[src/rtl/drext_pkg.sv]
// Shared types and helpers for the data-read extension unit.
// Latency: n/a (declarations only).
// Backpressure: n/a (declarations only).
package drext_pkg;

    typedef enum logic [1:0] {
        SZ_WORD = 2'd0,
        SZ_HALF = 2'd1,
        SZ_BYTE = 2'd2
    } acc_size_e;

    localparam int BYTE_W = 8;
    localparam int HALF_W = 16;

    // Byte wins over halfword when both flags are raised.
    function automatic acc_size_e decode_size(input logic is_byte, input logic is_half);
        acc_size_e sz;
        if (is_byte) begin
            sz = SZ_BYTE;
        end else if (is_half) begin
            sz = SZ_HALF;
        end else begin
            sz = SZ_WORD;
        end
        return sz;
    endfunction

endpackage

[src/rtl/drext_lane_sel.sv]
// Lane mux plus zero/sign extender for byte, halfword and word loads.
// Latency: purely combinational, zero cycles.
// Backpressure: none; output follows inputs continuously.
//
// Ports: in_data (raw word), low_addr (addr[1:0]), size (decoded access size),
//        exsign (1 = sign-extend), out_data (extended result).
module drext_lane_sel
    import drext_pkg::*;
#(
    parameter int DW = 32
) (
    input  logic [DW-1:0] in_data,
    input  logic [1:0]    low_addr,
    input  acc_size_e     size,
    input  logic          exsign,
    output logic [DW-1:0] out_data
);

    logic [BYTE_W-1:0] lane_b;
    logic [HALF_W-1:0] lane_h;

    always_comb begin
        lane_b = in_data[7:0];
        case (low_addr)
            2'd0:    lane_b = in_data[7:0];
            2'd1:    lane_b = in_data[15:8];
            2'd2:    lane_b = in_data[23:16];
            default: lane_b = in_data[31:24];
        endcase

        // low_addr[0] is deliberately ignored for halfwords; the misalign
        // flag reports that case instead of shifting the lane.
        lane_h = low_addr[1] ? in_data[31:16] : in_data[15:0];

        out_data = in_data;
        case (size)
            SZ_BYTE: out_data = {{(DW-BYTE_W){exsign & lane_b[BYTE_W-1]}}, lane_b};
            SZ_HALF: out_data = {{(DW-HALF_W){exsign & lane_h[HALF_W-1]}}, lane_h};
            default: out_data = in_data;
        endcase
    end

endmodule

[src/rtl/drext_unit.sv]
// MEM-stage load extraction/extension with misalign flag and sticky misalign status.
// Latency: out_data/misalign combinational (1 cycle when DREXT_OUT_REG_EN is defined).
// Backpressure: none; result is valid whenever inputs are.
//
// Optional feature macro: DREXT_OUT_REG_EN registers out_data and misalign.
// Ports: clk, rst (async active-low), in_data, low_addr, exsign, isByte, isHalf,
//        rd_en (qualifies status update), err_clr (sync clear of sticky),
//        out_data, misalign, misalign_sticky.
module drext_unit
    import drext_pkg::*;
#(
    parameter int DW = 32
) (
    input  logic          clk,
    input  logic          rst,
    input  logic [DW-1:0] in_data,
    input  logic [1:0]    low_addr,
    input  logic          exsign,
    input  logic          isByte,
    input  logic          isHalf,
    input  logic          rd_en,
    input  logic          err_clr,
    output logic [DW-1:0] out_data,
    output logic          misalign,
    output logic          misalign_sticky
);

    acc_size_e     size;
    logic [DW-1:0] ext_data;
    logic          mis_c;
    logic          sticky_set;

    assign size = decode_size(isByte, isHalf);

    drext_lane_sel #(
        .DW (DW)
    ) u_lane_sel (
        .in_data  (in_data),
        .low_addr (low_addr),
        .size     (size),
        .exsign   (exsign),
        .out_data (ext_data)
    );

    always_comb begin
        mis_c = 1'b0;
        case (size)
            SZ_HALF: mis_c = low_addr[0];
            SZ_WORD: mis_c = (low_addr != 2'd0);
            default: mis_c = 1'b0;
        endcase
    end

`ifdef DREXT_OUT_REG_EN
    logic rd_en_q;

    always_ff @(posedge clk or negedge rst) begin
        if (!rst) begin
            out_data <= '0;
            misalign <= 1'b0;
            rd_en_q  <= 1'b0;
        end else begin
            out_data <= ext_data;
            misalign <= mis_c;
            rd_en_q  <= rd_en;
        end
    end

    // Status tracks the registered view so it lines up with the delayed result.
    assign sticky_set = rd_en_q & misalign;
`else
    assign out_data   = ext_data;
    assign misalign   = mis_c;
    assign sticky_set = rd_en & mis_c;
`endif

    // Clear wins over set so software can acknowledge while faults continue.
    always_ff @(posedge clk or negedge rst) begin
        if (!rst) begin
            misalign_sticky <= 1'b0;
        end else if (err_clr) begin
            misalign_sticky <= 1'b0;
        end else if (sticky_set) begin
            misalign_sticky <= 1'b1;
        end
    end

endmodule

[config.mk]
export PLATFORM = ihp-sg13g2
export DESIGN_NAME = drext_unit
export DESIGN_NICKNAME = d
export VERILOG_FILES = /design/src/rtl/drext_pkg.sv /design/src/rtl/drext_lane_sel.sv /design/src/rtl/drext_unit.sv
export SDC_FILE = /design/constraint.sdc
export NUM_CORES = 1
export LEC_CHECK = 0
export BUFFER_PORTS_ARGS = -buffer_cell sg13g2_buf_2
export CAP_MARGIN = 15
export CORE_AREA = 25 25 88 91
export CTS_CLUSTER_SIZE = 4
export DETAILED_ROUTE_END_ITERATION = 12
export DIE_AREA = 0 0 113 116
export HOLD_SLACK_MARGIN = 0.08
export PLACE_DENSITY = 0.69
export SLEW_MARGIN = 20
export SYNTH_ARGS = -nofsm -noshare
export SYNTH_HDL_FRONTEND = slang
export SYNTH_SLANG_ARGS = --single-unit
[constraint.sdc]
create_clock -name clk -period 0.8 [get_ports clk]
set_clock_uncertainty 0.15 [all_clocks]
set_input_delay 0 -clock clk [delete_from_list [all_inputs] [get_ports clk]]
set_output_delay 0 -clock clk [all_outputs]
set_load 0.01 [all_outputs]
==> qor.yml, run 1 <==
die:
  tap_cells: 0
  dieArea_mm2: 0.01311
  core_region_area_mm2: 0.004010
  io-pin-count: 75
  initial_utilization_pct: 30.90
  die_h_um: 116
  rows: 17
  dieWidth_um: 113
timing:
  rsz0062_at_grt: "yes"
  setup_viol: 31
  setup_slack_ns: -0.1348
  drv_slew: 0
  hold_slack_ns: 0.04751
  fanout_violations: 0
  slew_headroom_pct: 92.82
  hold_violations: 0
  max_slew.worst_pin.slew_ns: 0.1801
  period_needed_ns: 0.9348
  fin_crit_sh_pct: 116.9
  max_freq_ghz: 1.070
synth:
  yosys_register_bits: 1
  ys_types: 22
  synthCells: 120
  synth_warnings: 1
  synthTopCellsByArea: "mux2_1, nand2_1, o21ai_1"
  synth_most_common_cell: "nand2_1"
  syn_area_per_cell_um2: 10.33
  synth_area_mm2: 0.001239
  ys.flop_type: "dfrbpq_1"
  syn_nets: 161
  yosysTopAreaCellShare_pct: 14.64
  netlist_top_cells_count: "nand2_1, o21ai_1"
  synth_top_area_cell: "mux2_1"
  yosysSeqAreaShare_pct: 3.954
final_layout:
  largest_reg_flops: 1
  drive_gt1_share_pct: 50.00
  final_cells: 220
  antennaDiodeCount: 0
  layout.nets: 263
  area_delta_synth_final_pct: 84.63
  reg_top3: "misalign_sticky: 1 flops"
  fillers: 249
  regMostFlops: "misalign_sticky"
power_and_ir_drop:
  power_density_mw_per_mm2: 279.2
  top_power_group: "combinational cells"
  p_int_w: 0.0003690
  p_sw_w: 0.0002697
  seq-power_w: 0.0000730
  total_leakage_power_nw: 126.1
  finalPower_w: 0.0006387
  power_frac_seq_pct: 11.4
  pg_comb_w: 0.000566
  pwr-share-comb_pct: 88.6
  switching_share_pct: 42.22
  vdd_ir_drop_max_uv: 3244
placement:
  dp_cells: 217
  portBuffers: 74
  place_hpwl_mm: 4.984
  gp_congestion: 0.5834
global_route:
  grt-ovfl-total: 0
  grt_pass1_wl_mm: 8.359
  grtUsageTotal_pct: 5.761
  grt_max_degree: 9
  grt_pass1_vias: 1211
  grt_antenna_before_repair: 0
run_status:
  status: "complete, but fails checks"
  violations: "negative setup slack"
worst_setup_path:
  reg2regPathDepth: 2
  worst-endpoint-arrival_ns: 0.78
  cp_max_fo: 8
  crit_path_end_kind: "output port"
  path_class: "in -> out"
  cp.required_ns: 0.65
  cp-start-kind: "primary input"
route:
  drc: 0
  drt-total-wl_mm: 5.843
  routedWlPerCell_um: 26.56
  final_antenna_net_count: 0
  via_count: 1183
  first_pass_iters: 4
  drtIter0Drc: 106
  via_per_inst: 5.377
min_path:
  hp-class: "in -> reg"
  holdPathStages: 3
run:
  drv_cap: 0
clocking:
  clk_pin_slew_ns: 0
  clock_latency_ns: 0
  ctsHoldBuffers: 1
what timing repair did:
item | CTS | global route
cloned | 0 | 0
setup endpoints to repair | 32 | 31
endpoints found under the hold margin | 2 | 1
pin swaps | 7 | 9
setup buffers | 1 | 1
gates resized for setup | 19 | 2
cell type report:
| cell class | instances | area (um2) | area share [%] |
|---|---|---|---|
| inverter | 10 | 56.25 | 2.458 |
| multi-input combinational | 102 | 1080 | 47.18 |
| sequential | 1 | 48.99 | 2.141 |
| timing repair buffer | 107 | 1103 | 48.22 |
layer usage:
metal,wire length (um),vias up,track usage [%]
Metal2,2908,545,13.68
Metal1,-,610,-
Metal5,0,-,0
Metal3,2777,28,9.714
Metal4,157,0,0
power groups by stage:
stage                     Clock, W  Combinational (W)  Sequential, W
after floorplan                  0           0.000231      0.0000738
after global placement           0           0.000506      0.0000730
after detailed placement         0           0.000516      0.0000730
after CTS                        0           0.000555      0.0000731
after global routing             0           0.000615      0.0000733
cell families (layout without fill, tap and decap cells):
| logic type | Yosys count | count (layout) | share of synthesized area, % |
|---|---|---|---|
| AOI/OAI and AO/OA | 33 | 33 | 25.46 |
| buffers and inverters | 17 | 117 | 11.13 |
| DFF | 1 | 1 | 3.954 |
| muxes | 11 | 11 | 16.26 |
| and+or+nand+nor | 58 | 58 | 43.20 |
stage by stage:
| step | cell area (um2) | worst slack [ns] | setup TNS (ns) | util [%] |
|---|---|---|---|---|
| 2_1_floorplan | 1239 | 0.005193 | 0 | - |
| 3_3_place_gp | 2096 | -0.1146 | -2.676 | 52.26 |
| 3_5_place_dp | 2096 | -0.1478 | -3.630 | 52.26 |
| 4_1_cts | 2241 | -0.1247 | -2.862 | 55.88 |
| 5_1_grt | 2288 | -0.1784 | -4.159 | 57.06 |
| 6_report | 2288 | -0.1348 | -2.897 | 57.06 |
worst paths after layout:
kind	start	endpoint	slack (ns)
worst max-delay path	low_addr[0]	out_data[27]	-0.13
worst min-delay path	err_clr	misalign_sticky	0.05
worst max register to register	misalign_sticky	misalign_sticky	0.20
worst min register to register	misalign_sticky	misalign_sticky	0.19
max in group asynchronous	rst	misalign_sticky	0.10
min in group asynchronous	rst	misalign_sticky	0.38
cell usage in the layout, fill, tap and decap left out, types with 3 or more instances in the layout:
master and n:
inv_1 9, a21oi_1 9, buf_8 6, o21ai_1 16
buf_2 75, a22oi_1 7, nand2_1 17, mux2_1 10
and2_1 9, buf_1 22, nor3_1 3, nand2_2 17
critical path, stage by stage:
cell     delay [ns]
buf_16         0.05
mux2_2         0.17
and4_2         0.10
nor3_2         0.17
buf_8          0.15
nand2_2        0.04
buf_2          0.09
(Power assumes the default switching activity.)
==> inputs of run 2 (changes only) <==
--- a/config.mk
+++ b/config.mk
@@ -12,6 +12,7 @@
 export DETAILED_ROUTE_END_ITERATION = 12
 export DIE_AREA = 0 0 113 116
 export HOLD_SLACK_MARGIN = 0.08
+export MAX_ROUTING_LAYER = Metal4
 export PLACE_DENSITY = 0.69
 export SLEW_MARGIN = 20
 export SYNTH_ARGS = -nofsm -noshare
==> run 2 against run 1 <==
Net effect: the flow still finishes with violations (negative setup slack); cell count did not move; sequential share of layout area unchanged; utilization did not move; global-route usage grew 2.2 points; worst setup slack improved by 0.0017 ns; sequential power hardly changed; largest power group unchanged; register-to-register slack about the same; sequential cell count unchanged; fmax increased by 0.18%.
==> qor.yml, run 2 (same netlist as run 1, synthesis figures left out) <==
run_status:
  status: "complete, but fails checks"
  violations: "negative setup slack"
worst_setup_path:
  r2r_setup_slack_ns: 0.20  # about the same
  regToRegEndpoint: "misalign_sticky"
  cp-startpoint: "low_addr[0]"
  critical_path.max_stage_delay_ns: 0.17  # about the same
  cp_common_cell: "buf_2"
  worstReg2RegStart: "misalign_sticky"
  path_buf_inv: 3  # unchanged
  crit_path_end_kind: "output port"
  slowest_stage: "mux2_2"
  path_depth: 7  # unchanged
  cp_max_fo: 3  # -5
  crit_chain: "buf_16, mux2_2, and4_2, nor3_2, buf_2, nand2_2, buf_2"
  cp.required_ns: 0.65  # about the same
  worst-endpoint-arrival_ns: 0.78  # about the same
  cp-start-kind: "primary input"
  path_class: "in -> out"
  path_delay_family: "simple AND/OR/NAND/NOR gates"
  reg2regPathDepth: 2  # unchanged
  crit_end: "out_data[31]"
route:
  final_antenna_net_count: 0  # unchanged
  drtIter0Drc: 73  # -31%
  via_per_inst: 5.327  # -0.93%
  drt-total-wl_mm: 5.871  # +0.48%
  via_count: 1172  # -0.93%
  routedWlPerCell_um: 26.69  # +0.48%
  first_pass_iters: 4  # unchanged
  drc: 0  # unchanged
timing:
  period_needed_ns: 0.9332  # -0.001676 ns
  setup_viol: 31  # unchanged
  max_slew.worst_pin.slew_ns: 0.1808  # +0.0007174 ns
  hold_violations: 0  # unchanged
  setup_slack_ns: -0.1332  # +0.001676 ns
  rsz0062_at_grt: "yes"
  fanout_violations: 0  # unchanged
  fin_crit_sh_pct: 116.6  # -0.21 points
  slew_headroom_pct: 92.79  # about the same
  drv_slew: 0  # unchanged
  max_freq_ghz: 1.072  # +0.18%
power_and_ir_drop:
  p_sw_w: 0.0002699  # about the same
  pg_comb_w: 0.000566  # about the same
  pwr-share-comb_pct: 88.6  # about the same
  vdd_ir_drop_max_uv: 3248  # +0.14%
  finalPower_w: 0.0006389  # about the same
  total_leakage_power_nw: 126.1  # unchanged
  power_density_mw_per_mm2: 279.3  # about the same
  top_power_group: "combinational cells"
  seq-power_w: 0.0000730  # about the same
  p_int_w: 0.0003690  # unchanged
  power_frac_seq_pct: 11.4  # about the same
  switching_share_pct: 42.23  # about the same
final_layout:
  layout_commonest_cell: "buf_2"
  drive_gt1_share_pct: 50.00  # unchanged
  final_cell_mix: "buf_2, buf_1, nand2_1, nand2_2, o21ai_1"
  layout.nets: 263  # unchanged
  regMostFlops: "misalign_sticky"
  stdcell_area_mm2: 0.002288  # unchanged
  reg_top3: "misalign_sticky: 1 flops"
  final_cells: 220  # unchanged
  largest_reg_flops: 1  # unchanged
  fillers: 249  # unchanged
  multi_input_area_mm2: 0.001080  # unchanged
  antennaDiodeCount: 0  # unchanged
  area_delta_synth_final_pct: 84.63  # unchanged
  regArea_um2: 48.99  # unchanged
die:
  core_region_area_mm2: 0.004010  # unchanged
  dieArea_mm2: 0.01311  # unchanged
  initial_utilization_pct: 30.90  # unchanged
  die_h_um: 116  # unchanged
  rows: 17  # unchanged
  io-pin-count: 75  # unchanged
  tap_cells: 0  # unchanged
  dieWidth_um: 113  # unchanged
placement:
  dp_cells: 217  # unchanged
  gp_congestion: 0.7299  # +25%
  placed_area_mm2: 0.002096  # unchanged
  portBuffers: 74  # unchanged
  place_hpwl_mm: 4.984  # unchanged
clocking:
  ctsHoldBuffers: 1  # unchanged
  clock_latency_ns: 0  # unchanged
  clk_pin_slew_ns: 0  # unchanged
min_path:
  hp-class: "in -> reg"
  holdPathStages: 3  # unchanged
global_route:
  grt_antenna_before_repair: 0  # unchanged
  grt_max_degree: 9  # unchanged
  grt_pass1_vias: 1212  # +0.083%
  grt_pass1_wl_mm: 8.416  # +0.68%
  grt-ovfl-total: 0  # unchanged
  grtUsageTotal_pct: 7.970  # +2.2 points
run:
  drv_cap: 0  # unchanged
[run 2: how the worst min path moves through the flow]
stage	start	endpoint	slack, ns
finish	err_clr	misalign_sticky	0.05
global route	err_clr	misalign_sticky	0.07
CTS	err_clr	misalign_sticky	0.05
detailed placement	rst	misalign_sticky	0.009
global placement	rst	misalign_sticky	0.008
floorplan	in_data[20]	out_data[20]	-0.07
[run 2: worst reg2reg max path, delay by kind of cell, from the launching register on]
family,cells,stage delay (ns)
compound gates,1,0.07
flops,1,0.16
simple gates,1,0.10
[run 2: power groups by stage]
stage / sequential (W) / clock (W) / combinational (W)
global route: 0.0000733 / 0 / 0.000616
CTS: 0.0000731 / 0 / 0.000555
detailed placement: 0.0000730 / 0 / 0.000516
global placement: 0.0000730 / 0 / 0.000506
floorplan: 0.0000738 / 0 / 0.000231
[run 2: through the flow]
stage,setup TNS [ns],hold WS (ns),util [%],setup slack (ns)
2_1_floorplan,0,-0.06680,-,0.005193
3_3_place_gp,-2.676,0.007882,52.26,-0.1146
3_5_place_dp,-3.630,0.009426,52.26,-0.1478
4_1_cts,-2.862,0.05081,55.88,-0.1247
5_1_grt,-4.165,0.06568,57.06,-0.1790
6_report,-2.848,0.04822,57.06,-0.1332
[run 2: final cells by class]
class / instances / area share (%)
sequential: 1 / 2.141
inverter: 10 / 2.458
multi-input combinational: 102 / 47.18
timing repair buffer: 107 / 48.22
[run 2: per-layer routing]
layer | global-route usage, % | wire length, um | vias to the layer above | share of wire (%)
Metal1 | - | - | 608 | -
Metal2 | 13.78 | 2971 | 534 | 51
Metal3 | 9.686 | 2758 | 30 | 47
Metal4 | 0 | 141 | 0 | 2.4
Metal5 | - | 0 | - | 0
[run 2: what timing repair did]
item / CTS / global route
endpoints found under the hold margin: 2 / 1
setup endpoints to repair: 32 / 31
pin swaps: 7 / 9
cloned: 0 / 0
setup buffers: 1 / 1
gates resized for setup: 19 / 2
==> inputs of run 3 (changes only) <==
==> constraint.sdc (replaced) <==
create_clock -name clk -period 0.8 [get_ports clk]
set_clock_uncertainty 0.15 [all_clocks]
set_input_delay 0.16 -clock clk [delete_from_list [all_inputs] [get_ports clk]]
set_output_delay 0.16 -clock clk [all_outputs]
set_load 0.1 [all_outputs]
==> run 3 against run 2 <==
Net effect: the run still ends with negative setup slack unresolved; via count up 35%; worst setup slack worse by 0.43 ns; utilization up 39 points; global-route usage up 3.8 points; hold slack better by 0.12 ns; wire length up 63%; sequential cell count unchanged; critical path type unchanged; highest routed layer unchanged.
==> qor.yml, run 3 (same netlist as run 1, synthesis figures left out) <==
run_status:
  status: "complete, but fails checks"
  violations: "negative setup slack"
global_route:
  grt_pass1_wl_mm: 12.16  # +44%
  grt_antenna_before_repair: 0  # unchanged
  grtUsageTotal_pct: 11.79  # +3.8 points
  grt_max_degree: 9  # unchanged
  grt_pass1_vias: 1416  # +17%
  grt-ovfl-total: 0  # unchanged
timing:
  max_freq_ghz: 0.7342  # -31%
  max_slew.worst_pin.slew_ns: 0.2562  # +0.07540 ns
  setup_slack_ns: -0.5620  # -0.4289 ns
  period_needed_ns: 1.362  # +0.4289 ns
  drv_slew: 0  # unchanged
  setup-tns-final_ns: -16.87  # -14.02 ns
  setup_viol: 34  # +9.7%
  hold_violations: 0  # unchanged
  hold_slack_ns: 0.1681  # +0.1199 ns
  fanout_violations: 0  # unchanged
  slew_headroom_pct: 89.78  # -3.0 points
  fin_crit_sh_pct: 170.3  # +54 points
  rsz0062_at_grt: "yes"
worst_setup_path:
  cp_max_fo: 5  # +2
  cp-start-kind: "primary input"
  cp_common_cell: "buf_16"
  path_class: "in -> out"
  slowest_stage: "mux2_2"
  critical_path.max_stage_delay_ns: 0.18  # about the same
  cp.required_ns: 0.49  # -0.16 ns
  worst-endpoint-arrival_ns: 1.05  # +0.27 ns
  path_delay_family: "buffers and inverters"
  path_buf_inv: 4  # +1
  crit_chain: "buf_16, mux2_2, and4_2, nor3_2, buf_8, buf_16, nand2_2, buf_16"
  crit_path_end_kind: "output port"
final_layout:
  drive_gt1_share_pct: 53.14  # +3.1 points
  regMostFlops: "misalign_sticky"
  reg_top3: "misalign_sticky: 1 flops"
  final_cells: 239  # +8.6%
  layout.nets: 282  # +7.2%
  final_cell_mix: "buf_2, buf_16, buf_1"
  area_delta_synth_final_pct: 210.8
  layout_commonest_cell: "buf_2"
  largest_reg_flops: 1  # unchanged
  antennaDiodeCount: 0  # unchanged
power_and_ir_drop:
  pwr-share-comb_pct: 96.2  # +7.6 points
  seq-power_w: 0.0000733  # about the same
  vdd_ir_drop_max_uv: 3824  # +18%
  p_int_w: 0.0009609  # +160%
  switching_share_pct: 50.36  # +8.1 points
  p_sw_w: 0.0009749  # +260%
  pg_comb_w: 0.00186  # +230%
  power_density_mw_per_mm2: 502.6  # +80%
  top_power_group: "combinational cells"
  total_leakage_power_nw: 92.40  # -27%
  power_frac_seq_pct: 3.8  # -7.6 points
clocking:
  clock_latency_ns: 0  # unchanged
  clk_pin_slew_ns: 0  # unchanged
  ctsHoldBuffers: 0  # -1
placement:
  gp_congestion: 0.7332  # +0.45%
  post-place-ws_ns: -0.6394  # -0.4916 ns
  dp_cells: 227  # +4.6%
  place_hpwl_mm: 6.111  # +23%
  portBuffers: 74  # unchanged
die:
  core_region_area_mm2: 0.004010  # unchanged
  die_h_um: 116  # unchanged
  initial_utilization_pct: 30.90  # unchanged
  tap_cells: 0  # unchanged
  dieWidth_um: 113  # unchanged
  dieArea_mm2: 0.01311  # unchanged
  rows: 17  # unchanged
  io-pin-count: 75  # unchanged
route:
  final_antenna_net_count: 0  # unchanged
  drtIter0Drc: 172  # +140%
  routedWlPerCell_um: 40.12  # +50%
  drt-total-wl_mm: 9.589  # +63%
  via_count: 1578  # +35%
  via_per_inst: 6.603  # +24%
  drc: 0  # unchanged
  first_pass_iters: 4  # unchanged
min_path:
  hp-class: "in -> async"
run:
  drv_cap: 0  # unchanged
## run 3: area by class of cell
cell class	instances	area (um2)
inverters	10	56.25
flip-flops and latches	1	48.99
repair buffers	126	2627
fillers	58	157.9
multi-input cells	102	1119
## run 3: what timing repair did
item | 4_1_cts | 5_1_grt
setup endpoints to repair | 34 | 34
endpoints found under the hold margin | 0 | 0
pin swaps | 20 | 20
resized for setup | 25 | 9
setup buffers | 7 | 10
## run 3: final timing paths
| path | slack, ns | from | cells after the start | to |
|---|---|---|---|---|
| worst max-delay path | -0.56 | low_addr[0] | 8 | out_data[30] |
| worst min-delay path | 0.17 | rst | 1 | misalign_sticky |
| worst max register to register | 0.19 | misalign_sticky | 2 | misalign_sticky |
| worst min register to register | 0.20 | misalign_sticky | 2 | misalign_sticky |
| max in group asynchronous | 0.31 | rst | 1 | misalign_sticky |
| min in group clk | 0.20 | misalign_sticky | 2 | misalign_sticky |
## run 3: power by group through the flow
stage                     combinational (W)  sequential (W)  clock (W)
after global placement              0.00165       0.0000731          0
after detailed placement            0.00169       0.0000731          0
after CTS                           0.00178       0.0000731          0
after global routing                0.00191       0.0000735          0
after floorplan                    0.000782       0.0000843          0
## run 3: per-layer routing
metal / up-vias / routed length (um) / GRT usage (%)
Metal1: 648 / - / -
Metal4: 0 / 900 / 0.2110
Metal5: - / 0 / -
Metal3: 132 / 3999 / 11.98
Metal2: 798 / 4689 / 23.14
## run 3: per-stage QoR
stage	cell area [um2]	util [%]	total power, W
2_1_floorplan	1350	-	0.0008663
3_3_place_gp	3391	84.57	0.001728
3_5_place_dp	3391	84.57	0.001761
4_1_cts	3710	92.53	0.001855
5_1_grt	3852	96.06	0.001987
6_report	3852	96.06	0.001936
